[config.mk]
export PLATFORM = ihp-sg13g2
export DESIGN_NAME = universal_shift_reg
export DESIGN_NICKNAME = d
export VERILOG_FILES = /design/src/rtl/universal_shift_reg.sv
export SDC_FILE = /design/constraint.sdc
export NUM_CORES = 1
export LEC_CHECK = 0
export BUFFER_PORTS_ARGS = -buffer_cell sg13g2_buf_2
export CORE_AREA = 20 20 83 86
export CTS_CLUSTER_SIZE = 6
export DETAILED_ROUTE_END_ITERATION = 10
export DIE_AREA = 0 0 103 106
export PLACE_DENSITY = 0.4
export SLEW_MARGIN = 20
export SYNTH_ARGS = -nofsm -noshare
export SYNTH_HDL_FRONTEND = slang
export SYNTH_SLANG_ARGS = --single-unit
[constraint.sdc]
create_clock -name clk -period 0.8 [get_ports clk]
set_clock_uncertainty 0.1 [all_clocks]
set_input_delay 0.16 -clock clk [delete_from_list [all_inputs] [get_ports clk]]
set_output_delay 0.16 -clock clk [all_outputs]
set_load 0.02 [all_outputs]
[src/rtl/universal_shift_reg.sv]
// Parametrised universal shift register (hold / shift right / shift left / load) with a
// word counter that pulses word_done every WIDTH shifts. Define USR_ROTATE_EN to add rot.
module universal_shift_reg #(
   parameter  int unsigned WIDTH = 4,
   localparam int unsigned CW    = (WIDTH > 2) ? $clog2(WIDTH) : 1
) (
   input  logic             clk,
   input  logic             clr,
   input  logic             en,
   input  logic [1:0]       mode,
   input  logic [WIDTH-1:0] in,
   input  logic             sin_r,
   input  logic             sin_l,
`ifdef USR_ROTATE_EN
   input  logic             rot,
`endif
   output logic [WIDTH-1:0] out,
   output logic             sout_r,
   output logic             sout_l,
   output logic [CW-1:0]    shift_cnt,
   output logic             word_done
);

   localparam logic [1:0] MODE_HOLD  = 2'b00;
   localparam logic [1:0] MODE_SHR   = 2'b01;
   localparam logic [1:0] MODE_SHL   = 2'b10;
   localparam logic [1:0] MODE_LOAD  = 2'b11;

   logic [WIDTH-1:0] out_q, out_d;
   logic [CW-1:0]    cnt_q, cnt_d;
   logic             done_q, done_d;
   logic             fill_r, fill_l;
   logic             shifting;

   // Bits entering the register on a shift: serial inputs, or the wrapped-around bit when rotating
`ifdef USR_ROTATE_EN
   assign fill_r = rot ? out_q[0]       : sin_r;
   assign fill_l = rot ? out_q[WIDTH-1] : sin_l;
`else
   assign fill_r = sin_r;
   assign fill_l = sin_l;
`endif

   always_comb begin
      out_d    = out_q;
      cnt_d    = cnt_q;
      done_d   = 1'b0;
      shifting = 1'b0;
      if (en) begin
         case (mode)
            MODE_HOLD: ;
            MODE_SHR: begin
               out_d    = {fill_r, out_q[WIDTH-1:1]};
               shifting = 1'b1;
            end
            MODE_SHL: begin
               out_d    = {out_q[WIDTH-2:0], fill_l};
               shifting = 1'b1;
            end
            MODE_LOAD: begin
               out_d = in;
               cnt_d = '0;
            end
            default: ;
         endcase
      end
      // Counter keeps running across direction changes; only load, wrap or reset clear it
      if (shifting) begin
         if (cnt_q == CW'(WIDTH - 1)) begin
            cnt_d  = '0;
            done_d = 1'b1;
         end else begin
            cnt_d  = cnt_q + CW'(1);
         end
      end
   end

   always_ff @(posedge clk or negedge clr) begin
      if (!clr) begin
         out_q  <= '0;
         cnt_q  <= '0;
         done_q <= 1'b0;
      end else begin
         out_q  <= out_d;
         cnt_q  <= cnt_d;
         done_q <= done_d;
      end
   end

   assign out       = out_q;
   assign shift_cnt = cnt_q;
   assign word_done = done_q;
   assign sout_r    = out_q[0];
   assign sout_l    = out_q[WIDTH-1];

endmodule

Word level (Yosys, flattened, before mapping)

Index checks and enable logic that the tools add are counted.

$add $sub $neg: 1
Reduce and logical (&&, ||, !) cells: 6
Equality and inequality tests: 4
Mux-type cells: 9

Operators by type and width:

| cell                                                                  | number |
|---|---|
| 4-bit case mux with 3 select lines                                    | 1 |
| 2-bit two-way mux                                                     | 4 |
| 2-bit equality test, second input constant                            | 3 |
| 1-bit two-way mux                                                     | 4 |
| 2-bit AND reduction                                                   | 2 |
| 2-bit nonzero test                                                    | 2 |
| 3-bit nonzero test                                                    | 1 |
| 2-bit by 1-bit adder with 2-bit output, second input constant         | 1 |
| 2-bit by 1-bit equality test with 1-bit output, second input constant | 1 |
| 2-bit OR reduction                                                    | 1 |

Flip-flop bits (word level): 7
Word-level logic and storage cells: 23
Output and inout port bits: 9
Bits of input ports: 11

Logic depth before layout (Yosys ltp)

Gate-level depths: netlist (run 1).

Depth after elaboration: 6
Gate-level depth with buffers: 4
Gate-level depth less buffers: 3

Worst setup path after synthesis (run 1)

No wires, ideal clock.

Path type: register -> register
Start: reg cnt_q[0] (netlist: shift_cnt[0])
End: reg cnt_q[1] (netlist: shift_cnt[1])
Data arrival time: 508 ps
Period minus slack after synthesis: 733 ps
Slack: 67 ps
Stages on the path, launching flop included: 4
Required time: 575 ps
Library setup time: 125 ps
Buffers on the path: 0
Cell sequence: dfrbpq_1 -> a21oi_1 -> o21ai_1 -> a22oi_1

Cells in the longest elaborated chain, start to end: 3
Elaborated cells between the ends (all ways): 4
Those cells by class: add/sub: 1; eq/ne: 1; mux: 2

Ends and longest elaborated chain:

| what                                                                          | RTL line | RTL |
|---|---|---|
| start, declared                                                               | 30       | `logic [CW-1:0] cnt_q, cnt_d;` |
| start signal, assigned                                                        | 85       | `cnt_q <= cnt_d;` |
| 2-bit by 1-bit adder with 2-bit output or 2-bit equality test (tied branches) | 73, 69   |  |
| 2-bit two-way mux *                                                           | 69       | `if (cnt_q == CW'(WIDTH - 1)) begin` |
| 2-bit two-way mux *                                                           | 68       | `if (shifting) begin` |

Every way passes the cells marked *; elsewhere a longest branch is shown, timed or not.
A chain may end at the register's enable or synchronous reset.

Worst setup path in the final report (run 1)

Start: reg cnt_q[0] (netlist: shift_cnt[0])
End: out shift_cnt[0]

RTL lines:

| what          | RTL line | RTL |
|---|---|---|
| end, declared | 20       | `output logic [CW-1:0] shift_cnt,` |

No word-level cell between the ends.

==> impl_metrics.yaml, run 1 <==
layout:
  final_area_um2: 963
  antenna_cells: 0
  drive_above_1_share: 0.394
  fin_cells: 71
  layout.nets: 83
  area_growth_pct: 22.4
  post-route-util: 0.255
routing:
  drt_iter0_drc: 28
  routed.top_layer: "Metal4"
  wl_metal2_mm: 1.05
  viasPerCell: 5.96
  wl_mm: 1.86
  wl_metal3_um: 792
  detail_route.first_pass.iterations: 4
  routedWlPerCell_um: 26.2
  metal4_length_um: 15
  vias: 423
  drc_errors: 0
  final_antenna_net_count: 0
clock_tree:
  root_buffer: "buf_2"
  htreeDepth: 1
  cts_hold_buf: 0
  cts.sinks: 7
  worstSkewPairLatency_ns: 0.16
  cts-buffers-inserted: 3
  cts.path.max_buffers: 2
  cts.clk_slew.worst_paths_ns: 0.04
  cts_tree: "built"
placed_design:
  place_area_um2: 914
  gp_congestion: 0.480
  portBuffers: 19
  dp.cells: 66
  dp_slack_ns: -0.0498
  dp_hpwl_mm: 1.50
critical_path:
  worstPathRequired_ns: 0.54
  crit_buf_inv: 1
  cp.arrival_ns: 0.49
  path_max_fanout: 8
  critPathLaunchType: "flop"
  cp_slowest_cell: "dfrbpq_2"
  cpPeakStageDelay_ns: 0.23
  path_delay_family: "flip-flops"
  cp_cell_sequence: "buf_2"
  endpoint_kind: "output port"
  path_class: "reg -> out"
power:
  power.total_mw: 1.03
  seq_power_share: 0.596
  p_int_mw: 0.761
  switchingPower_mw: 0.273
  ir_drop_mv: 3.23
  powerDensity_nw_per_um2: 1070
  power.share.switching: 0.264
  leakagePower_nw: 180
  pwr-share-comb: 0.245
  power_frac_clock: 0.159
sta:
  holdWs_ns: 0.110
  tns_ns: 0
  hold_viol_final: 0
  setup_violations: 0
  period_needed_ns: 0.751
  fmax_mhz: 1330
  post-route-period-util: 0.939
  worst_slack_ns: 0.0486
  drv_fanout: 0
  rsz0062_at_grt: "no"
  maxSlewViolCount: 0
  relSlewSlack: 0.948
  max_slew.worst_pin.slew_ns: 0.130
synthesis:
  synthFlopType: "dfrbpq_1"
  synth_most_common_cell: "a22oi_1"
  synth_top_area_frac: 0.436
  avgSynthCellArea_um2: 16.8
  synthesis.area_um2: 787
  ys_seq_area_frac: 0.436
  post_synth_num_cell_types: 16
  yosys_warnings: 1
  synth_nets: 58
  ys_seq_elements: 7
  ys_top_cells_by_count: "a22oi_1 (10), dfrbpq_1 (7), o21ai_1 (7)"
  syn_inst: 47
  synth_area_leader_cell: "dfrbpq_1"
  synthTopCellsByArea: "dfrbpq_1 (44%), a22oi_1 (14%), mux2_1 (9.2%), o21ai_1 (8.1%), buf_16 (5.8%)"
global_route:
  overflow: 0
  grt_pass1_vias: 429
  grt_pass1_wl_mm: 2.80
  grt_antenna_before_repair: 0
  track_usage: 0.0249
  grt_max_degree: 9
die:
  rows: 16
  die_h_um: 106
  coreArea_um2: 3770
  initial_utilization: 0.209
  ios: 20
  dieWidth_um: 103
  tap-cell-count: 0
  dieArea_um2: 10900
flow_run:
  drv_cap: 0
run_status:
  status: "finished clean"
hold_path:
  hold_class: "in -> reg"
[area by class of cell]
type	instances	area, µm²
Multi-Input combinational cell	31	343
Clock inverter	1	5.44
Fill cell	265	2810
Clock buffer	3	27.2
Sequential cell	7	352
Inverter	5	27.2
Timing Repair Buffer	24	209
[sequential cells by signal, summed over array words and instances, names as in the netlist]
name,cells
shift_cnt,2
out,4
word_done,1
[worst paths after layout]
check                                  start      endpoint  slack (ns)  depth (start not counted)
worst min register to register  shift_cnt[1]     word_done        0.23                          2
min in group asynchronous                clr        out[3]        0.15                          1
worst min-delay path                 mode[1]  shift_cnt[0]        0.11                          2
max in group asynchronous                clr  shift_cnt[1]        0.42                          1
worst max register to register  shift_cnt[0]  shift_cnt[1]        0.08                          4
worst max-delay path            shift_cnt[0]  shift_cnt[0]        0.05                          1
[metal layers]
metal   track usage  up-vias
Metal4            0        0
Metal2       0.0680      194
Metal3       0.0365        4
Metal1            -      225
Metal5            0        -
[cell usage in the layout, fill, tap and decap left out]
| master | n |
|---|---|
| nor2b_1 | 1 |
| nor2_1 | 1 |
| mux2_1 | 4 |
| nor4_1 | 1 |
| xnor2_1 | 1 |
| and2_2 | 1 |
| a22oi_1 | 10 |
| a21oi_1 | 2 |
| and2_1 | 2 |
| o21ai_1 | 7 |
| nand3_1 | 1 |
| dfrbpq_1 | 2 |
| buf_2 | 22 |
| inv_1 | 6 |
| buf_1 | 5 |
| dfrbpq_2 | 5 |
[power groups by stage]
| stage | logic [mW] | registers, mW | clock network, mW |
|---|---|---|---|
| 3_5_place_dp | 0.253 | 0.612 | 0 |
| 6_report | 0.253 | 0.617 | 0.165 |
| 3_3_place_gp | 0.254 | 0.613 | 0 |
| 5_1_grt | 0.279 | 0.625 | 0.190 |
| 4_1_cts | 0.253 | 0.609 | 0.169 |
| 2_1_floorplan | 0.124 | 0.639 | 0 |
[kinds of logic after synthesis]
| group | count (synthesis) | share of synthesized area |
|---|---|---|
| buf+inv | 9 | 0.129 |
| mux | 4 | 0.0922 |
| flops | 7 | 0.436 |
| compound gates | 19 | 0.242 |
| simple gates | 7 | 0.0830 |
| xor+xnor | 1 | 0.0184 |
[repair_timing]
action,in CTS,in global routing
cloned,0,0
setup endpoints to repair,1,7
setup buffers,0,1
gates resized for setup,1,4
Power figures use the tool's default switching activity.
==> run 2, diff against run 1 <==
--- a/config.mk
+++ b/config.mk
@@ -10,7 +10,7 @@
 export CTS_CLUSTER_SIZE = 6
 export DETAILED_ROUTE_END_ITERATION = 10
 export DIE_AREA = 0 0 103 106
-export PLACE_DENSITY = 0.4
+export RECOVER_POWER = 25
 export SLEW_MARGIN = 20
 export SYNTH_ARGS = -nofsm -noshare
 export SYNTH_HDL_FRONTEND = slang
==> run 2 against run 1 <==
Compared with the run above: combinational power shrank 2%; critical path depth is the same; worst hold slack lost 0.037 ns; wire length shrank 12%; register-to-register slack gained 0.02 ns; critical path type unchanged; critical endpoint is now sout_r; via count shrank 6.6%; utilization shrank 0.24 points.
==> impl_metrics.yaml, run 2 (synthesis results as in run 1) <==
routing:
  wl_mm: 1.63
  drc_errors: 0
  routedWlPerCell_um: 24.0
  detail_route.first_pass.iterations: 2
  vias: 395
  viasPerCell: 5.81
  final_antenna_net_count: 0
  drt_iter0_drc: 8
critical_path:
  endpoint_kind: "output port"
  path_delay_family: "flip-flops"
  path_class: "reg -> out"
  worstPathRequired_ns: 0.54
  cp_slowest_cell: "dfrbpq_1"
  cpPeakStageDelay_ns: 0.23
  rr_worst_depth: 3
  path_max_fanout: 5
  critPathLaunchType: "flop"
  path_depth: 1
  startpoint: "out[0]"
  endpoint: "sout_r"
  r2r_start: "shift_cnt[0]"
  r2r-end: "shift_cnt[1]"
  cp_cell_sequence: "buf_2"
  crit_buf_inv: 1
  cp.arrival_ns: 0.50
  reg2reg_slack_ns: 0.10
layout:
  post-route-util: 0.253
  area_growth_pct: 21.2
  largest_register_ffs: 4
  final_cell_mix: "buf_2 (21), a22oi_1 (10), o21ai_1 (7)"
  drive_above_1_share: 0.397
  layout.nets: 80
  nFillCells: 283
  antenna_cells: 0
  mostFrequentLayoutCell: "buf_2"
power:
  power.total_mw: 1.01
  p_int_mw: 0.759
  leakagePower_nw: 178
  pwr-share-comb: 0.244
  ir_drop_mv: 5.81
  seq_power_share: 0.608
  powerDensity_nw_per_um2: 1060
  power_frac_clock: 0.148
  power.share.switching: 0.252
  switchingPower_mw: 0.255
clock_tree:
  worstSkewPairLatency_ns: 0.14
  cts-buffers-inserted: 3
  htreeDepth: 1
  postCtsSetupBuffers: 0
  root_buffer: "buf_2"
  cts.clk_slew.worst_paths_ns: 0.04
  cts_hold_buf: 0
  cts.path.max_buffers: 2
  cts.sinks: 7
  cts_tree: "built"
  ctsResizeCount: 1
sta:
  relSlewSlack: 0.927
  fmax_mhz: 1320
  rsz0062_at_grt: "no"
  setup_violations: 0
  drv_fanout: 0
  maxSlewViolCount: 0
  worst_slack_ns: 0.0433
  post-route-period-util: 0.946
  hold_viol_final: 0
  tns_ns: 0
  max_slew.worst_pin.slew_ns: 0.183
  period_needed_ns: 0.757
die:
  coreArea_um2: 3770
  dieWidth_um: 103
  ios: 20
  dieArea_um2: 10900
  initial_utilization: 0.209
  rows: 16
  die_h_um: 106
  tap-cell-count: 0
run_status:
  status: "finished clean"
placed_design:
  dp_hpwl_mm: 1.40
  portBuffers: 19
  dp_slack_ns: -0.0341
  gp_congestion: 0.507
global_route:
  gr-usage-metal3: 0.0379
  use_metal4: 0
  grt_pass1_wl_mm: 2.53
  grt_pass1_vias: 405
  grt_max_degree: 9
  use_metal2: 0.0561
  track_usage: 0.0228
  overflow: 0
  grt.busiest_layer: "Metal2"
  grt_antenna_before_repair: 0
hold_path:
  hold_class: "in -> reg"
flow_run:
  drv_cap: 0
## run 2: changes by cell type in the layout (fill, tap and decap cells not counted)
cell      previous run  this run
buf_8                0         1
dfrbpq_1             2         3
buf_1                5         2
dfrbpq_2             5         4
buf_2               22        21
## run 2: worst min path at each step
stage                             from           end  cells past startpoint
after floorplan                     en  shift_cnt[1]                      1
after global placement    shift_cnt[1]     word_done                      2
after detailed placement  shift_cnt[1]     word_done                      2
after CTS                           en  shift_cnt[1]                      2
after global routing                en  shift_cnt[1]                      2
final                               en  shift_cnt[1]                      2
## run 2: per-stage QoR
stage	instance area, µm²	instances	hold WS (ns)
after CTS	951	68	0.0700
final	954	68	0.0733
after global placement	916	64	0.217
after floorplan	787	47	0.129
after global routing	954	68	0.0741
after detailed placement	916	64	0.222
## run 2: area by class of cell
cell class	count	area, µm²	share of cell area
flip-flops and latches	7	350	0.367
multi-input cells	31	343	0.359
repair buffers	21	201	0.211
clock buffers	3	27.2	0.0285
inverters	5	27.2	0.0285
clock inverters	1	5.44	0.00570
## run 2: power groups by stage
stage / clock [mW] / sequential [mW] / combinational, mW
finish: 0.150 / 0.617 / 0.247
detailed placement: 0 / 0.616 / 0.253
global placement: 0 / 0.615 / 0.251
floorplan: 0 / 0.639 / 0.124
CTS: 0.155 / 0.613 / 0.253
global route: 0.168 / 0.630 / 0.273
## run 2: per-layer routing
| layer | vias to the layer above | routed length, µm |
|---|---|---|
| Metal5 | - | 0 |
| Metal4 | 0 | 5 |
| Metal3 | 2 | 762 |
| Metal2 | 176 | 864 |
| Metal1 | 217 | - |
==> run 3, diff against run 2 <==
--- a/config.mk
+++ b/config.mk
@@ -10,6 +10,7 @@
 export CTS_CLUSTER_SIZE = 6
 export DETAILED_ROUTE_END_ITERATION = 10
 export DIE_AREA = 0 0 103 106
+export PLACE_DENSITY = 0.41
 export RECOVER_POWER = 25
 export SLEW_MARGIN = 20
 export SYNTH_ARGS = -nofsm -noshare
==> run 3 against run 2 <==
Compared with the run above: clock power rose by 6%; flip-flop and latch count did not move; largest cell class unchanged; combinational power barely moved.
==> impl_metrics.yaml, run 3 (synthesis results as in run 1) <==
power:
  ir_drop_mv: 1.84
  power_frac_clock: 0.156
  power.share.switching: 0.260
  p_int_mw: 0.754
  switchingPower_mw: 0.266
  leakagePower_nw: 178
  pwr-share-comb: 0.242
  powerDensity_nw_per_um2: 1060
  seq_power_share: 0.601
critical_path:
  startpoint: "shift_cnt[0]"
  crit_buf_inv: 1
  endpoint: "shift_cnt[0]"
  path_depth: 1
  r2r_start: "shift_cnt[0]"
  r2r-end: "shift_cnt[1]"
  reg2reg_slack_ns: 0.10
  rr_worst_depth: 3
  path_delay_family: "flip-flops"
  critPathLaunchType: "flop"
  cp.arrival_ns: 0.50
  path_class: "reg -> out"
  path_max_fanout: 8
  endpoint_kind: "output port"
  cp_slowest_cell: "dfrbpq_2"
  cp_cell_sequence: "buf_2"
  cpPeakStageDelay_ns: 0.23
  worstPathRequired_ns: 0.54
sta:
  relSlewSlack: 0.917
  period_needed_ns: 0.763
  fmax_mhz: 1310
  hold_viol_final: 0
  drv_fanout: 0
  rsz0062_at_grt: "no"
  max_slew.worst_pin.slew_ns: 0.209
  setup_violations: 0
  post-route-period-util: 0.954
  maxSlewViolCount: 0
routing:
  wl_metal2_um: 957
  viasPerCell: 5.69
  detail_route.first_pass.iterations: 2
  metal4_length_um: 23
  final_antenna_net_count: 0
  vias: 404
  routedWlPerCell_um: 26.2
  drc_errors: 0
  wl_mm: 1.86
  wl_metal3_um: 878
  drt_iter0_drc: 9
clock_tree:
  root_buffer: "buf_2"
  cts.clk_slew.worst_paths_ns: 0.05
  cts_hold_buf: 0
  worstSkewPairLatency_ns: 0.15
  htreeDepth: 1
  ctsResizeCount: 1
  postCtsSetupBuffers: 0
  cts_tree: "built"
  cts.path.max_buffers: 2
  cts.sinks: 7
  cts-buffers-inserted: 3
die:
  ios: 20
  dieArea_um2: 10900
  die_h_um: 106
  tap-cell-count: 0
  initial_utilization: 0.209
  dieWidth_um: 103
  coreArea_um2: 3770
  rows: 16
layout:
  mostFrequentLayoutCell: "buf_2"
  layout.nets: 83
  area_growth_pct: 21.9
  final_cell_mix: "buf_2 (22), a22oi_1 (10), o21ai_1 (7)"
  final_area_um2: 960
  largest_register_ffs: 4
  drive_above_1_share: 0.366
  fin_cells: 71
  antenna_cells: 0
global_route:
  grt_pass1_vias: 431
  overflow: 0
  grt_max_degree: 9
  grt_pass1_wl_mm: 2.66
  track_usage: 0.0239
  grt_antenna_before_repair: 0
hold_path:
  hold_class: "in -> reg"
run_status:
  status: "finished clean"
placed_design:
  dp.cells: 67
  gp_congestion: 0.493
  dp_hpwl_mm: 1.49
  place_area_um2: 924
  portBuffers: 19
flow_run:
  drv_cap: 0
[run 3: changes by cell type in the layout (fill, tap and decap cells not counted), sizes merged]
cell  change
buf       +3
[run 3: worst min path at each step]
| stage | startpoint | to | slack, ns | cells past startpoint |
|---|---|---|---|---|
| CTS | mode[1] | shift_cnt[0] | 0.1 | 2 |
| finish | mode[1] | shift_cnt[0] | 0.1 | 2 |
| detailed placement | shift_cnt[1] | word_done | 0.23 | 2 |
| global placement | shift_cnt[1] | word_done | 0.23 | 2 |
| global route | mode[1] | shift_cnt[0] | 0.11 | 2 |
| floorplan | en | shift_cnt[1] | 0.13 | 1 |
[run 3: metal layers]
| metal | GRT usage | vias up | share of wire |
|---|---|---|---|
| Metal5 | 0 | - | 0 |
| Metal3 | 0.0379 | 4 | 0.47 |
| Metal4 | 0 | 0 | 0.012 |
| Metal1 | - | 224 | - |
| Metal2 | 0.0611 | 176 | 0.52 |
[run 3: layout make-up]
type                       instances  area (µm²)
clock buffer                       3        27.2
timing repair buffer              24         209
fill                             275        2810
inverter                           5        27.2
sequential                         7         348
multi-input combinational         31         343
clock inverter                     1        5.44
[run 3: power by group through the flow]
stage | sequential [mW] | clock (mW) | combinational [mW]
5_1_grt | 0.621 | 0.174 | 0.272
2_1_floorplan | 0.639 | 0 | 0.124
3_3_place_gp | 0.613 | 0 | 0.254
3_5_place_dp | 0.614 | 0 | 0.252
6_report | 0.614 | 0.159 | 0.247
4_1_cts | 0.610 | 0.162 | 0.253
[run 3: per-stage QoR]
stage	power, mW	hold WS [ns]	setup TNS, ns	worst slack [ns]	utilization
final	1.02	0.0997	0	0.0366	0.254
after global routing	1.07	0.106	0	0.00533	0.254
after CTS	1.03	0.0976	0	0.0205	0.254
after detailed placement	0.866	0.230	-0.277	-0.0464	0.245
after global placement	0.867	0.226	-0.144	-0.0476	0.245
after floorplan	0.763	0.129	0	0.0666	-
